File: config.mk
export PLATFORM = ihp-sg13g2
export DESIGN_NAME = fp32_maxmin_reduce_flat
export DESIGN_NICKNAME = d
export VERILOG_FILES = /design/src/rtl/fp32_maxmin_reduce_pkg.sv /design/src/rtl/fp32_maxmin_reduce_if.sv /design/src/rtl/fp32_is_nan.sv /design/src/rtl/fp32_maxmin_reduce.sv /design/src/flat_wrapper.sv
export SDC_FILE = /design/constraint.sdc
export NUM_CORES = 1
export LEC_CHECK = 0
export BUFFER_PORTS_ARGS = -buffer_cell sg13g2_buf_2
export CORE_MARGIN = 22
export CORE_UTILIZATION = 60
export CTS_CLUSTER_SIZE = 8
export DETAILED_ROUTE_END_ITERATION = 10
export GPL_TIMING_DRIVEN = 0
export PLACE_DENSITY = 0.9
export REMOVE_ABC_BUFFERS = 1
export SLEW_MARGIN = 40
export SYNTH_ARGS = -nofsm -noshare
export SYNTH_HDL_FRONTEND = slang
export SYNTH_SLANG_ARGS = --single-unit
File: constraint.sdc
create_clock -name clk -period 2.4 [get_ports clk]
set_clock_uncertainty 0.1 [all_clocks]
set_input_delay 0.24 -clock clk [delete_from_list [all_inputs] [get_ports clk]]
set_output_delay 0.24 -clock clk [all_outputs]
set_load 0.05 [all_outputs]
File: src/rtl/fp32_maxmin_reduce_pkg.sv
// Shared definitions for the fp32 max/min reduction controller: FP32 field widths,
// the canonical NaN result, comparator op codes and the controller state encoding.
package fp32_maxmin_reduce_pkg;

  localparam int FP_W   = 32;
  localparam int EXP_W  = 8;
  localparam int MANT_W = 23;

  localparam logic [FP_W-1:0] QNAN = 32'hFFFF_FFFF;

  typedef enum logic [2:0] {
    CMP_GTE = 3'd0,
    CMP_GT  = 3'd1,
    CMP_EQ  = 3'd2,
    CMP_LT  = 3'd3,
    CMP_LTE = 3'd4
  } cmp_op_e;

  typedef enum logic [1:0] {
    ST_IDLE   = 2'd0,
    ST_ACCEPT = 2'd1,
    ST_WAIT   = 2'd2,
    ST_DONE   = 2'd3
  } state_e;

endpackage

File: src/rtl/fp32_maxmin_reduce_if.sv
// Bundle of the element stream, comparator request/response and result stream.
// slave = reduction controller side, master = surrounding datapath / environment.
interface fp32_maxmin_reduce_if
  import fp32_maxmin_reduce_pkg::*;
#(
  parameter int IDX_W = 5
);

  logic              i_valid;
  logic [FP_W-1:0]   i_data;
  logic              i_last;
  logic              i_mode;
  logic              o_ready;

  logic              o_cmp_valid;
  logic [2:0]        o_cmp_op;
  logic [FP_W-1:0]   o_cmp_a;
  logic [FP_W-1:0]   o_cmp_b;
  logic              i_cmp_valid;
  logic              i_cmp_result;
  logic              i_cmp_nan;

  logic              o_valid;
  logic [FP_W-1:0]   o_value;
  logic [IDX_W-1:0]  o_index;
  logic              o_nan_err;
  logic              o_trunc;
  logic              i_out_ready;

  modport slave (
    input  i_valid, i_data, i_last, i_mode,
    output o_ready,
    output o_cmp_valid, o_cmp_op, o_cmp_a, o_cmp_b,
    input  i_cmp_valid, i_cmp_result, i_cmp_nan,
    output o_valid, o_value, o_index, o_nan_err, o_trunc,
    input  i_out_ready
  );

  modport master (
    output i_valid, i_data, i_last, i_mode,
    input  o_ready,
    input  o_cmp_valid, o_cmp_op, o_cmp_a, o_cmp_b,
    output i_cmp_valid, i_cmp_result, i_cmp_nan,
    input  o_valid, o_value, o_index, o_nan_err, o_trunc,
    output i_out_ready
  );

endinterface

File: src/rtl/fp32_is_nan.sv
// Combinational NaN detect on the magnitude bits of an FP32 word (sign is irrelevant).
module fp32_is_nan
  import fp32_maxmin_reduce_pkg::*;
(
  input  logic [FP_W-2:0] i_abs,
  output logic            o_nan
);

  assign o_nan = (&i_abs[FP_W-2 -: EXP_W]) && (|i_abs[MANT_W-1:0]);

endmodule

File: src/rtl/fp32_maxmin_reduce.sv
// Streaming max/min reduction controller; drives an external 1-cycle fp32 comparator
// with each new element against the running extreme and reports value, index and flags.
//
// state     | meaning
// ST_IDLE   | waiting for first element of a vector
// ST_ACCEPT | waiting for next element; issues comparator request on acceptance
// ST_WAIT   | waiting for comparator result for the pending element
// ST_DONE   | result presented until downstream accepts
module fp32_maxmin_reduce
  import fp32_maxmin_reduce_pkg::*;
#(
  parameter int IDX_W = 5
)(
  input  logic                  clk,
  input  logic                  rst,
  fp32_maxmin_reduce_if.slave   bus
);

  localparam int CNT_W = IDX_W + 1;
  localparam logic [CNT_W-1:0] CNT_ONE = {{IDX_W{1'b0}}, 1'b1};
  localparam logic [CNT_W-1:0] CNT_MAX = {1'b1, {IDX_W{1'b0}}};

  state_e            state_q,     state_d;
  logic [FP_W-1:0]   running_q,   running_d;
  logic [IDX_W-1:0]  index_q,     index_d;
  logic [CNT_W-1:0]  count_q,     count_d;
  logic              mode_q,      mode_d;
  logic              nan_q,       nan_d;
  logic              trunc_q,     trunc_d;
  logic [FP_W-1:0]   elem_q,      elem_d;
  logic              elem_last_q, elem_last_d;
  logic [FP_W-1:0]   cmp_a_q,     cmp_a_d;
  logic [FP_W-1:0]   cmp_b_q,     cmp_b_d;
  cmp_op_e           cmp_op_q,    cmp_op_d;
  logic              cmp_req;
  logic              first_nan;

  fp32_is_nan u_is_nan (
    .i_abs (bus.i_data[FP_W-2:0]),
    .o_nan (first_nan)
  );

  always_comb begin
    state_d     = state_q;
    running_d   = running_q;
    index_d     = index_q;
    count_d     = count_q;
    mode_d      = mode_q;
    nan_d       = nan_q;
    trunc_d     = trunc_q;
    elem_d      = elem_q;
    elem_last_d = elem_last_q;
    cmp_a_d     = cmp_a_q;
    cmp_b_d     = cmp_b_q;
    cmp_op_d    = cmp_op_q;
    cmp_req     = 1'b0;

    case (state_q)
      ST_IDLE: begin
        if (bus.i_valid) begin
          running_d = bus.i_data;
          index_d   = '0;
          count_d   = CNT_ONE;
          mode_d    = bus.i_mode;
          nan_d     = first_nan;
          trunc_d   = 1'b0;
          state_d   = bus.i_last ? ST_DONE : ST_ACCEPT;
        end
      end
      ST_ACCEPT: begin
        // Request is combinational so the registered comparator answers in WAIT.
        if (bus.i_valid) begin
          elem_d      = bus.i_data;
          elem_last_d = bus.i_last;
          cmp_req     = 1'b1;
          cmp_a_d     = bus.i_data;
          cmp_b_d     = running_q;
          cmp_op_d    = mode_q ? CMP_LT : CMP_GT;
          state_d     = ST_WAIT;
        end
      end
      ST_WAIT: begin
        if (bus.i_cmp_valid) begin
          nan_d = nan_q | bus.i_cmp_nan;
          if (bus.i_cmp_result && !nan_d) begin
            running_d = elem_q;
            index_d   = count_q[IDX_W-1:0];
          end
          count_d = count_q + CNT_ONE;
          if (elem_last_q || (count_d == CNT_MAX)) begin
            trunc_d = !elem_last_q;
            state_d = ST_DONE;
          end else begin
            state_d = ST_ACCEPT;
          end
        end
      end
      ST_DONE: begin
        if (bus.i_out_ready) begin
          state_d = ST_IDLE;
        end
      end
      default: state_d = ST_IDLE;
    endcase
  end

  always_ff @(posedge clk) begin
    if (rst) begin
      state_q     <= ST_IDLE;
      running_q   <= '0;
      index_q     <= '0;
      count_q     <= '0;
      mode_q      <= 1'b0;
      nan_q       <= 1'b0;
      trunc_q     <= 1'b0;
      elem_q      <= '0;
      elem_last_q <= 1'b0;
      cmp_a_q     <= '0;
      cmp_b_q     <= '0;
      cmp_op_q    <= CMP_GTE;
    end else begin
      state_q     <= state_d;
      running_q   <= running_d;
      index_q     <= index_d;
      count_q     <= count_d;
      mode_q      <= mode_d;
      nan_q       <= nan_d;
      trunc_q     <= trunc_d;
      elem_q      <= elem_d;
      elem_last_q <= elem_last_d;
      cmp_a_q     <= cmp_a_d;
      cmp_b_q     <= cmp_b_d;
      cmp_op_q    <= cmp_op_d;
    end
  end

  assign bus.o_ready     = (state_q == ST_IDLE) || (state_q == ST_ACCEPT);
  assign bus.o_cmp_valid = cmp_req;
  assign bus.o_cmp_a     = cmp_a_d;
  assign bus.o_cmp_b     = cmp_b_d;
  assign bus.o_cmp_op    = cmp_op_d;
  assign bus.o_valid     = (state_q == ST_DONE);
  assign bus.o_value     = nan_q ? QNAN : running_q;
  assign bus.o_index     = index_q;
  assign bus.o_nan_err   = nan_q;
  assign bus.o_trunc     = trunc_q;

endmodule

File: src/flat_wrapper.sv
// flat-port wrapper written by rule: the top's interface ports become plain ports
module fp32_maxmin_reduce_flat import fp32_maxmin_reduce_pkg::*;
#(
  parameter int IDX_W = 5
)
  (clk, rst, bus_i_valid, bus_i_data, bus_i_last, bus_i_mode, bus_o_ready, bus_o_cmp_valid, bus_o_cmp_op, bus_o_cmp_a, bus_o_cmp_b, bus_i_cmp_valid, bus_i_cmp_result, bus_i_cmp_nan, bus_o_valid, bus_o_value, bus_o_index, bus_o_nan_err, bus_o_trunc, bus_i_out_ready);
  fp32_maxmin_reduce_if #(.IDX_W(IDX_W)) bus_i ();
  input  logic clk;
  input  logic rst;
  input wire logic [$bits(bus_i.i_valid)-1:0] bus_i_valid;
  input wire logic [$bits(bus_i.i_data)-1:0] bus_i_data;
  input wire logic [$bits(bus_i.i_last)-1:0] bus_i_last;
  input wire logic [$bits(bus_i.i_mode)-1:0] bus_i_mode;
  output wire logic [$bits(bus_i.o_ready)-1:0] bus_o_ready;
  output wire logic [$bits(bus_i.o_cmp_valid)-1:0] bus_o_cmp_valid;
  output wire logic [$bits(bus_i.o_cmp_op)-1:0] bus_o_cmp_op;
  output wire logic [$bits(bus_i.o_cmp_a)-1:0] bus_o_cmp_a;
  output wire logic [$bits(bus_i.o_cmp_b)-1:0] bus_o_cmp_b;
  input wire logic [$bits(bus_i.i_cmp_valid)-1:0] bus_i_cmp_valid;
  input wire logic [$bits(bus_i.i_cmp_result)-1:0] bus_i_cmp_result;
  input wire logic [$bits(bus_i.i_cmp_nan)-1:0] bus_i_cmp_nan;
  output wire logic [$bits(bus_i.o_valid)-1:0] bus_o_valid;
  output wire logic [$bits(bus_i.o_value)-1:0] bus_o_value;
  output wire logic [$bits(bus_i.o_index)-1:0] bus_o_index;
  output wire logic [$bits(bus_i.o_nan_err)-1:0] bus_o_nan_err;
  output wire logic [$bits(bus_i.o_trunc)-1:0] bus_o_trunc;
  input wire logic [$bits(bus_i.i_out_ready)-1:0] bus_i_out_ready;
  assign bus_i.i_valid = bus_i_valid;
  assign bus_i.i_data = bus_i_data;
  assign bus_i.i_last = bus_i_last;
  assign bus_i.i_mode = bus_i_mode;
  assign bus_o_ready = bus_i.o_ready;
  assign bus_o_cmp_valid = bus_i.o_cmp_valid;
  assign bus_o_cmp_op = bus_i.o_cmp_op;
  assign bus_o_cmp_a = bus_i.o_cmp_a;
  assign bus_o_cmp_b = bus_i.o_cmp_b;
  assign bus_i.i_cmp_valid = bus_i_cmp_valid;
  assign bus_i.i_cmp_result = bus_i_cmp_result;
  assign bus_i.i_cmp_nan = bus_i_cmp_nan;
  assign bus_o_valid = bus_i.o_valid;
  assign bus_o_value = bus_i.o_value;
  assign bus_o_index = bus_i.o_index;
  assign bus_o_nan_err = bus_i.o_nan_err;
  assign bus_o_trunc = bus_i.o_trunc;
  assign bus_i.i_out_ready = bus_i_out_ready;
  fp32_maxmin_reduce #(.IDX_W(IDX_W)) u_core (.clk(clk), .rst(rst), .bus(bus_i));
endmodule
Word-level counts from Yosys, hierarchy flattened
Index checks and enable logic that the tools add are counted.

$add $sub $neg: 1. Equal/unequal tests: 10. Muxes and demuxes: 35. Bitwise operators: 1. Reductions and logical operators: 16.

Operators by type and width (count): 32-bit two-way mux (8); 32-bit case mux with 2 select lines (1); 23-bit OR reduction (1); 5-bit two-way mux (3); 2-bit two-way mux (7); 6-bit two-way mux (2); 6-bit case mux with 2 select lines (1); 4-bit AND reduction (3); 5-bit case mux with 2 select lines (1); 2-bit case mux with 4 select lines (1); 8-bit AND reduction (1); 1-bit two-way mux (7); 6-bit by 1-bit adder with 6-bit output, second input constant (1); 6-bit equality test, second input constant (1); 3-bit two-way mux (2); 2-bit by 1-bit != test with 1-bit output, second input constant (3); 2-bit != test, second input constant (3); 2-bit equality test, second input constant (2); 1-bit case mux with 2 select lines (2); 2-bit AND reduction (2); 3-bit AND reduction (1); 2-bit by 1-bit equality test with 1-bit output, second input constant (1); 1-bit logical AND (2); 1-bit logical NOT (2); 4 further kinds (5).

Bits in registers: 148. Bits of input ports: 41. Output and inout port bits: 109. Logic and storage cells: 75.

Logic depth before layout (Yosys ltp)
Gate-level depths: netlist (run 1).

Depth in word-level cells: 6. Gate-level depth with buffers: 9. Depth with buffers taken out: 5.

Hierarchy
From an unflattened synthesis (run 1), not the netlist that was laid out.

Cell total of the unflattened synthesis: 694. Area total of the unflattened synthesis: 13348.5 sq um.

By module, submodules not included: fp32_maxmin_reduce (instances 1, cells an instance 682, area each 13183.4 sq um, sequential area each 7250.3 sq um); fp32_is_nan (instances 1, cells an instance 12, area each 165.1 sq um, sequential area each 0.0 sq um).

Worst setup path before layout (run 1)
OpenSTA, ideal clock, no wires.

Path type: register to register. Start: register u_core.state_q[1]. End: register u_core.cmp_b_q[0]. Setup time: 0.118 ns. Arrival time: 1.067 ns. Data required time: 2.182 ns. Slack: 1.115 ns. Stages on the path, launching flop included: 8. Period minus slack after synthesis: 1.285 ns. Path through: dfrbpq_1 nand2b_2 or2_1 buf_4 buf_16 buf_8 mux2_1 and2_1.

Cells in the longest elaborated chain, start to end: 2.

RTL lines: start: declaration (RTL line fp32_maxmin_reduce.sv:23) `state_e state_q, state_d;`; start signal: assignment (RTL line fp32_maxmin_reduce.sv:122) `state_q <= state_d;`; 2-bit by 1-bit equality test with 1-bit output (RTL line fp32_maxmin_reduce.sv:58) `case (state_q)`; 32-bit two-way mux (RTL line fp32_maxmin_reduce.sv:58); named net bus_o_cmp_b[0] (RTL line flat_wrapper.sv:18) `output wire logic [$bits(bus_i.o_cmp_b)-1:0] bus_o_cmp_b;`; end signal: assignment (RTL line fp32_maxmin_reduce.sv:132) `cmp_b_q <= cmp_b_d;`; end: declaration (RTL line fp32_maxmin_reduce.sv:33) `logic [FP_W-1:0] cmp_b_q, cmp_b_d;`.

The timed path passes the listed nets, and every way through them passes these cells. A chain may end at the register's enable or synchronous reset.

Worst setup path after layout (run 1)
Start: register u_core.state_q[1]. End: output port bus_o_cmp_valid.

Cells in the longest elaborated chain, start to end: 2.

RTL lines: 2-bit by 1-bit equality test with 1-bit output (RTL line fp32_maxmin_reduce.sv:58); 1-bit two-way mux (RTL line fp32_maxmin_reduce.sv:58); end: declaration (RTL line flat_wrapper.sv:15) `output wire logic [$bits(bus_i.o_cmp_valid)-1:0] bus_o_cmp_valid;`.

No other way between the ends.

==> impl_table.tex, run 1 <==
\begin{tabular}{lr}
\hline
Metric & Value \\
\hline
\multicolumn{2}{l}{\textbf{GRT}} \\
Global-route layer with the greatest usage & Metal2 \\
First-pass GRT wire length & approximately 48,000 um \\
Antenna violations before repair & 0 \\
Fraction of Metal4 tracks used by global routing & less than 1\% \\
Maximum number of pins on one net before global-route repair & 17 \\
Metal2 global-route usage & about a third \\
Remaining Overflow, GRT & 0 \\
All-Layer GR Usage & between 10\% and 20\% \\
GRT Metal3 Usage & between 10\% and 20\% \\
Via count of the first global-routing pass & about 6,400 \\
\multicolumn{2}{l}{\textbf{STA}} \\
Pins over their fanout limit & 1 \\
Setup repair after global routing missed its margin & false \\
Final number of hold-violating endpoints & 0 \\
Worst setup margin & approximately 200 ps \\
Period utilisation layout & 91.69\% \\
Relative max-transition margin & between 80 and 90\% \\
Fin crit period & between 2000 and 2500 ps \\
Count of endpoints failing setup in the final report & 0 \\
Max-slew violation count & 0 \\
Slew @ Worst Pin & between 200 and 300 ps \\
Fmax & 0.4544 GHz \\
\multicolumn{2}{l}{\textbf{Floorplanning}} \\
X dimension of the die & just under 200 um \\
Die Area & approximately 0.037 mm\^{}2 \\
I/O pin total & 150 \\
Die Span Y & just under 200 um \\
Core Rows & 39 \\
Floorplan Core Area & between 0.02 and 0.025 mm\^{}2 \\
Starting Density & between 60\% and 70\% \\
Tapcells & 0 \\
\multicolumn{2}{l}{\textbf{Power}} \\
PnR Total Power & roughly 7600 uW \\
Relative contribution of the clock network to total power & roughly 38\% \\
Int Pwr & approximately 5900 uW \\
Cell Pwr Density & between 400 and 500 mW/mm\^{}2 \\
Leakage power summed over all cells & 0.4123 uW \\
Portion of total power attributed to sequential cells & a little under half \\
Switching Power & between 1500 and 2000 uW \\
Switching part of the total & $\sim$22\% \\
Max IR drop VDD & approximately 7.4 mV \\
Relative contribution of combinational cells to total power & between 10\% and 20\% \\
\multicolumn{2}{l}{\textbf{Route}} \\
Final Routed Wirelength & around 32,000 um \\
Routed len/inst & around 29 um \\
DRT iter0 DRCs & approximately 420 \\
Metal4 Routed Length & $\sim$1700 um \\
Sum of Metal3 wire segment lengths after detailed routing & 12,920 um \\
Average vias per placed instance & between 5 and 6 \\
Detailed-route DRC error count & 0 \\
Via total after detailed routing & 6,434 \\
Antenna violation net count after detailed routing & 0 \\
Metal2 routed wirelength after detailed routing & approximately 18,000 um \\
Pre-antenna DRT Iters & 5 \\
\multicolumn{2}{l}{\textbf{Cells and area}} \\
Cell area after layout & about 0.018 mm\^{}2 \\
Fraction of layout instances using a drive strength above 1 & 19.59\% \\
Final net count & approximately 1,100 \\
Post-layout utilization of the core & between 80\% and 90\% \\
Synth-to-Final Area Change & 32.89\% \\
Layout filler cell count & 804 \\
Diodes inserted & 0 \\
\multicolumn{2}{l}{\textbf{Setup path}} \\
Worst reg2reg setup slack & approximately 320 ps \\
Signal arrival time at the worst endpoint & 1860 ps \\
Ordered list of cells on the worst path & buf\_2, nand2b\_2, or2\_1, buf\_1, buf\_2, inv\_4, buf\_2, buf\_2, buf\_2 \\
Sort of element at the start of the critical path & register \\
Worst-path maximum fanout & 8 \\
Data required time at the worst endpoint & roughly 2100 ps \\
Critical path's slowest cell & or2\_1 \\
Worst Reg-to-Reg Cells & 9 \\
Maximum cell stage delay along the critical path & 180 ps \\
Endpoint type of the worst setup path & output pin \\
Class of the most critical setup path & reg2out \\
Cell repeated most along the worst path & buf\_2 \\
\multicolumn{2}{l}{\textbf{Hold path}} \\
Number of cells on the worst hold path & 3 \\
Worst hold path type & in2reg \\
\multicolumn{2}{l}{\textbf{Place}} \\
Last weighted congestion value of the routability-driven placer & between 0.5 and 0.6 \\
Port-buffer cells & 149 \\
Placement-stage cell area & about 0.016 mm\^{}2 \\
DP Wirelength & approximately 23,000 um \\
Dpl ws & roughly 280 ps \\
\multicolumn{2}{l}{\textbf{Clock network}} \\
Buffers from clock root to sink, at most & 3 \\
Clock Sink Count & about 150 \\
Clock buffers created by TritonCTS & 49 \\
Root Buffer Master & buf\_8 \\
CTS H-tree depth & 5 \\
TritonCTS clock tree & built \\
Skew-Pair Late Insertion Delay & 370 ps \\
Clock transition at the registers of the reported paths & roughly 30 ps \\
Number of setup buffers added after CTS & 0 \\
\multicolumn{2}{l}{\textbf{Logic synthesis}} \\
Portion of the post-synthesis area used by sequential elements & 54.45\% \\
Area fraction of the dominant cell type after synthesis & approximately 54\% \\
Flip-flop cell with the highest count after synthesis & dfrbpq\_1 \\
Distinct cells, synth & 30 \\
Number of register bits inferred by synthesis & $\sim$150 \\
Mean instance size in the synthesized netlist & around 19 um\^{}2 \\
Cell taking the most area after synthesis & dfrbpq\_1 \\
Synth warn & 1 \\
Dominant cell by count in the synthesized netlist & dfrbpq\_1 \\
Area of the mapped netlist & roughly 0.013 mm\^{}2 \\
Synth top area cells & dfrbpq\_1, mux2\_1, a21oi\_1 \\
Leading cell types by count after synthesis & dfrbpq\_1, mux2\_1, a21oi\_1 \\
Post-Syn Instances & $\sim$700 \\
\multicolumn{2}{l}{\textbf{Job}} \\
Max-capacitance violation count & 0 \\
\multicolumn{2}{l}{\textbf{Outcome}} \\
Violated checks & fanout limit \\
Run status & finished with violations \\
\hline
\end{tabular}
[worst paths after layout]
kind,from,end
hold reg to reg,u_core.bus.o_trunc,u_core.bus.o_trunc
setup / recovery,u_core.state_q[1],bus_o_cmp_valid
hold / removal,bus_i_data[30],u_core.elem_q[30]
setup reg to reg,u_core.bus.o_nan_err,u_core.bus.o_index[1]
[what timing repair did]
| item | in CTS | in global routing |
|---|---|---|
| hold buffers | 34 | 0 |
| setup endpoints to repair | 15 | 25 |
| pin swaps | 0 | 0 |
| hold endpoints to repair | 34 | 0 |
| gates resized for setup | 7 | 4 |
[layer usage]
metal / share of wire [%] / up-vias
Metal1: - / 3175
Metal2: 55 / 2975
Metal3: 40 / 284
Metal4: 5.3 / 0
Metal5: 0 / -
[cell families after synthesis]
family | count (synthesis) | synth area share, %
xor gates and xnor gates | 3 | 0.3270
buffers and inverters | 66 | 6.350
and+or+nand+nor | 283 | 18.72
muxes | 98 | 13.35
DFF | 148 | 54.45
AOI/OAI and AO/OA | 98 | 6.745
other | 1 | 0.05450
[registers in the layout (all words and copies together) (netlist names)]
name and cells:
u_core.bus.o_index 5, u_core.bus.o_nan_err 1, u_core.bus.o_trunc 1, u_core.cmp_a_q 32, u_core.cmp_b_q 32, u_core.cmp_op_q 3, u_core.count_q 6, u_core.elem_last_q 1
u_core.elem_q 32, u_core.mode_q 1, u_core.running_q 32, u_core.state_q 2
[layout by cell type (no fill, tap or decap), types with 2 or more instances in the layout]
cell type | Yosys | final
buf_1 | 19 | 74
tiehi | 1 | 148
buf_16 | 1 | 16
nand4_1 | 7 | 7
mux2_1 | 98 | 98
nor4_1 | 5 | 5
nor2_1 | 9 | 9
nor3_2 | 5 | 5
nor3_1 | 66 | 66
inv_4 | 2 | 2
nand2b_1 | 3 | 3
nand3_1 | 4 | 4
nand2_1 | 73 | 73
dfrbpq_1 | 148 | 148
and2_1 | 72 | 72
inv_1 | 5 | 17
xor2_1 | 2 | 2
dlygate4sd3_1 | 0 | 34
a21o_1 | 2 | 2
a21oi_1 | 80 | 80
buf_2 | 13 | 158
or2_1 | 35 | 35
o21ai_1 | 15 | 15
buf_8 | 13 | 33
[per-stage QoR]
step | setup TNS, ps | hold WS [ps] | std cells
after floorplan | -31280 | 171.2 | 785
after global placement | -168490 | 173.5 | 934
after detailed placement | 0 | 182.3 | 1019
after CTS | 0 | 22.38 | 1114
after global routing | 0 | 36.19 | 1113
final | 0 | 50.89 | 1113
[power by group through the flow]
| stage | logic (uW) | clock network, uW | registers [uW] |
|---|---|---|---|
| 3_5_place_dp | 1070 | 0 | 3610 |
| 2_1_floorplan | 718 | 0 | 3600 |
| 6_report | 1120 | 2870 | 3590 |
| 5_1_grt | 1190 | 3000 | 3600 |
| 3_3_place_gp | 1020 | 0 | 3620 |
| 4_1_cts | 1110 | 2880 | 3590 |
[worst max-delay path, delay by kind of cell (launching register included)]
family,cells,cell delay [ps]
buffers and inverters,7,990
flip-flops,1,170
AND/OR/NAND/NOR,2,330
[layout make-up]
class                      instances  area [um^2]  share of cell area (%)
inverter                           7        48.99                  0.2768
sequential                       148         7250                   40.97
clock inverter                    12        65.32                  0.3691
timing repair buffer             267         2540                   14.35
clock buffer                      49         1504                   8.500
multi-input combinational        482         5213                   29.46
tie                              148         1074                   6.070
(Power assumes the default switching activity.)
==> run 2, diff against run 1 <==
CORE_MARGIN = unset   (was 22)
==> run 2 against run 1 <==
The run still ends with fanout limit unresolved. Power fell by 0.21%. Sequential share of layout area fell by 0.071 points. Wire length fell by 1.4%. Critical path depth fell by 2. Critical endpoint is now bus_o_cmp_b[0].
==> impl_table.tex, run 2 (synthesis gave the netlist of run 1 again) <==
\begin{tabular}{lr}
\hline
Metric & Value \\
\hline
\multicolumn{2}{l}{\textbf{Clock network}} \\
CTS H-tree depth & 5 \\
Clock transition at the registers of the reported paths & about 30 ps \\
TritonCTS clock tree & built \\
Buffers from clock root to sink, at most & 3 \\
Clock buffers created by TritonCTS & a little under 50 \\
Number of setup buffers added after CTS & 0 \\
Skew-Pair Late Insertion Delay & roughly 370 ps \\
Clock Sink Count & approximately 150 \\
Root Buffer Master & buf\_8 \\
\multicolumn{2}{l}{\textbf{Floorplanning}} \\
Starting Density & just over 60\% \\
I/O pin total & 150 \\
Die Span Y & 184.0 um \\
X dimension of the die & about 180 um \\
Tapcells & 0 \\
Die Area & around 0.034 mm\^{}2 \\
Floorplan Core Area & 0.02187 mm\^{}2 \\
Core Rows & 39 \\
\multicolumn{2}{l}{\textbf{STA}} \\
Setup repair after global routing missed its margin & false \\
Period utilisation layout & between 90\% and 100\% \\
Count of endpoints failing setup in the final report & 0 \\
Worst setup margin & approximately 150 ps \\
Max-slew violation count & 0 \\
Pins over their fanout limit & 1 \\
Slew @ Worst Pin & 292.4 ps \\
Fmax & 0.4437 GHz \\
Final number of hold-violating endpoints & 0 \\
Relative max-transition margin & between 80\% and 90\% \\
Worst slack on hold paths & just under 40 ps \\
Fin crit period & approximately 2300 ps \\
\multicolumn{2}{l}{\textbf{Power}} \\
Cell Pwr Density & 426.7 mW/mm\^{}2 \\
Relative contribution of combinational cells to total power & between 10\% and 20\% \\
Portion of total power attributed to sequential cells & between 40\% and 50\% \\
Int Pwr & approximately 5900 uW \\
Max IR drop VDD & between 4 and 5 mV \\
Switching part of the total & 21.87\% \\
Relative contribution of the clock network to total power & a little under two fifths \\
Switching Power & 1654 uW \\
Leakage power summed over all cells & 0.4063 uW \\
\multicolumn{2}{l}{\textbf{Route}} \\
Final Routed Wirelength & about 32,000 um \\
Via total after detailed routing & 6,384 \\
DRT iter0 DRCs & 450 \\
Detailed-route DRC error count & 0 \\
Routed len/inst & approximately 28 um \\
Pre-antenna DRT Iters & 4 \\
Average vias per placed instance & around 5.7 \\
Antenna violation net count after detailed routing & 0 \\
\multicolumn{2}{l}{\textbf{Cells and area}} \\
Final net count & 1,146 \\
Post-layout utilization of the core & 81.07\% \\
Cell Count, Final, Fillers Out & roughly 1,100 \\
Synth-to-Final Area Change & 33.12\% \\
Diodes inserted & 0 \\
Fraction of layout instances using a drive strength above 1 & slightly below 20\% \\
Cell area after layout & $\sim$0.018 mm\^{}2 \\
Most common library cell in the layout ignoring fill and taps & buf\_2 \\
Commonest non-fill, non-tap cells in the layout & buf\_2, dfrbpq\_1, tiehi, mux2\_1, a21oi\_1 \\
Layout filler cell count & 802 \\
\multicolumn{2}{l}{\textbf{GRT}} \\
First-pass GRT wire length & 47,690 um \\
Via count of the first global-routing pass & 6,371 \\
Remaining Overflow, GRT & 0 \\
Maximum number of pins on one net before global-route repair & 17 \\
All-Layer GR Usage & about an eighth \\
Antenna violations before repair & 0 \\
\multicolumn{2}{l}{\textbf{Hold path}} \\
Launch instance of the worst min-delay path & bus\_i\_out\_ready \\
Worst hold path type & in2reg \\
Number of cells on the worst hold path & 4 \\
Endpoint of the worst hold path & u\_core.state\_q[0] \\
\multicolumn{2}{l}{\textbf{Setup path}} \\
Sort of element at the start of the critical path & register \\
Worst-path maximum fanout & 8 \\
Signal arrival time at the worst endpoint & 1910 ps \\
Worst Reg-to-Reg Cells & 9 \\
Capture instance of the worst register-to-register path & u\_core.running\_q[11] \\
Reg2Reg Launch Point & u\_core.bus.o\_nan\_err \\
Endpoint type of the worst setup path & output pin \\
Worst reg2reg setup slack & 410 ps \\
Data required time at the worst endpoint & slightly above 2000 ps \\
Class of the most critical setup path & reg2out \\
\multicolumn{2}{l}{\textbf{Place}} \\
Placement-stage cell area & $\sim$0.016 mm\^{}2 \\
Total placed cells including tap cells & between 1,000 and 1,500 \\
Port-buffer cells & approximately 150 \\
Dpl ws & around 150 ps \\
Last weighted congestion value of the routability-driven placer & about 0.52 \\
DP Wirelength & roughly 22,000 um \\
\multicolumn{2}{l}{\textbf{Outcome}} \\
Violated checks & fanout limit \\
Run status & finished with violations \\
\multicolumn{2}{l}{\textbf{Job}} \\
Max-capacitance violation count & 0 \\
\hline
\end{tabular}
## run 2: final cells by class
| class | instances | area, um^2 | share of cell area (%) |
|---|---|---|---|
| inverter | 7 | 48.99 | 0.2764 |
| timing repair buffer | 269 | 2569 | 14.49 |
| clock buffer | 49 | 1504 | 8.485 |
| multi-input combinational | 482 | 5215 | 29.42 |
| tie | 148 | 1074 | 6.059 |
| sequential | 148 | 7250 | 40.90 |
| clock inverter | 12 | 65.32 | 0.3685 |
## run 2: worst max-delay path, stage by stage, from the launching register on
cell and delay (ps):
dfrbpq_1 180, buf_1 150, nand2b_2 150, or2_2 140, buf_1 250, buf_1 290
mux2_1 230, buf_2 150
## run 2: how the worst max path moves through the flow
stage	from	endpoint	slack (ps)	depth (start not counted)
global placement	u_core.state_q[1]	bus_o_cmp_valid	-1390	4
CTS	u_core.state_q[1]	bus_o_cmp_a[9]	30	8
finish	u_core.state_q[1]	bus_o_cmp_b[0]	150	7
detailed placement	u_core.state_q[1]	bus_o_cmp_valid	150	11
floorplan	u_core.state_q[1]	u_core.cmp_op_q[0]	-480	4
global route	u_core.state_q[1]	bus_o_cmp_b[16]	2	9
## run 2: power by group through the flow
stage / combinational (uW) / sequential [uW] / clock [uW]
finish: 1120 / 3590 / 2860
global route: 1190 / 3600 / 2990
CTS: 1100 / 3590 / 2870
detailed placement: 1060 / 3610 / 0
global placement: 1010 / 3620 / 0
floorplan: 718 / 3600 / 0
## run 2: layer usage
metal | up-vias | GRT usage [%] | wire length [um]
Metal3 | 221 | 18.11 | 13070
Metal2 | 2972 | 33.53 | 16950
Metal1 | 3187 | - | -
Metal5 | - | 0 | 34
Metal4 | 4 | 0.4914 | 1631
## run 2: through the flow
stage / setup TNS, ps / power (uW)
6_report: 0 / 7564
5_1_grt: 0 / 7782
4_1_cts: 0 / 7562
3_5_place_dp: 0 / 4670
3_3_place_gp: -165930 / 4632
2_1_floorplan: -31280 / 4321
## run 2: timing repair
action / CTS / global route
hold buffers: 35 / 0
cloned: 0 / 0
resized for setup: 6 / 5
hold endpoints to repair: 35 / 0
setup endpoints to repair: 20 / 24
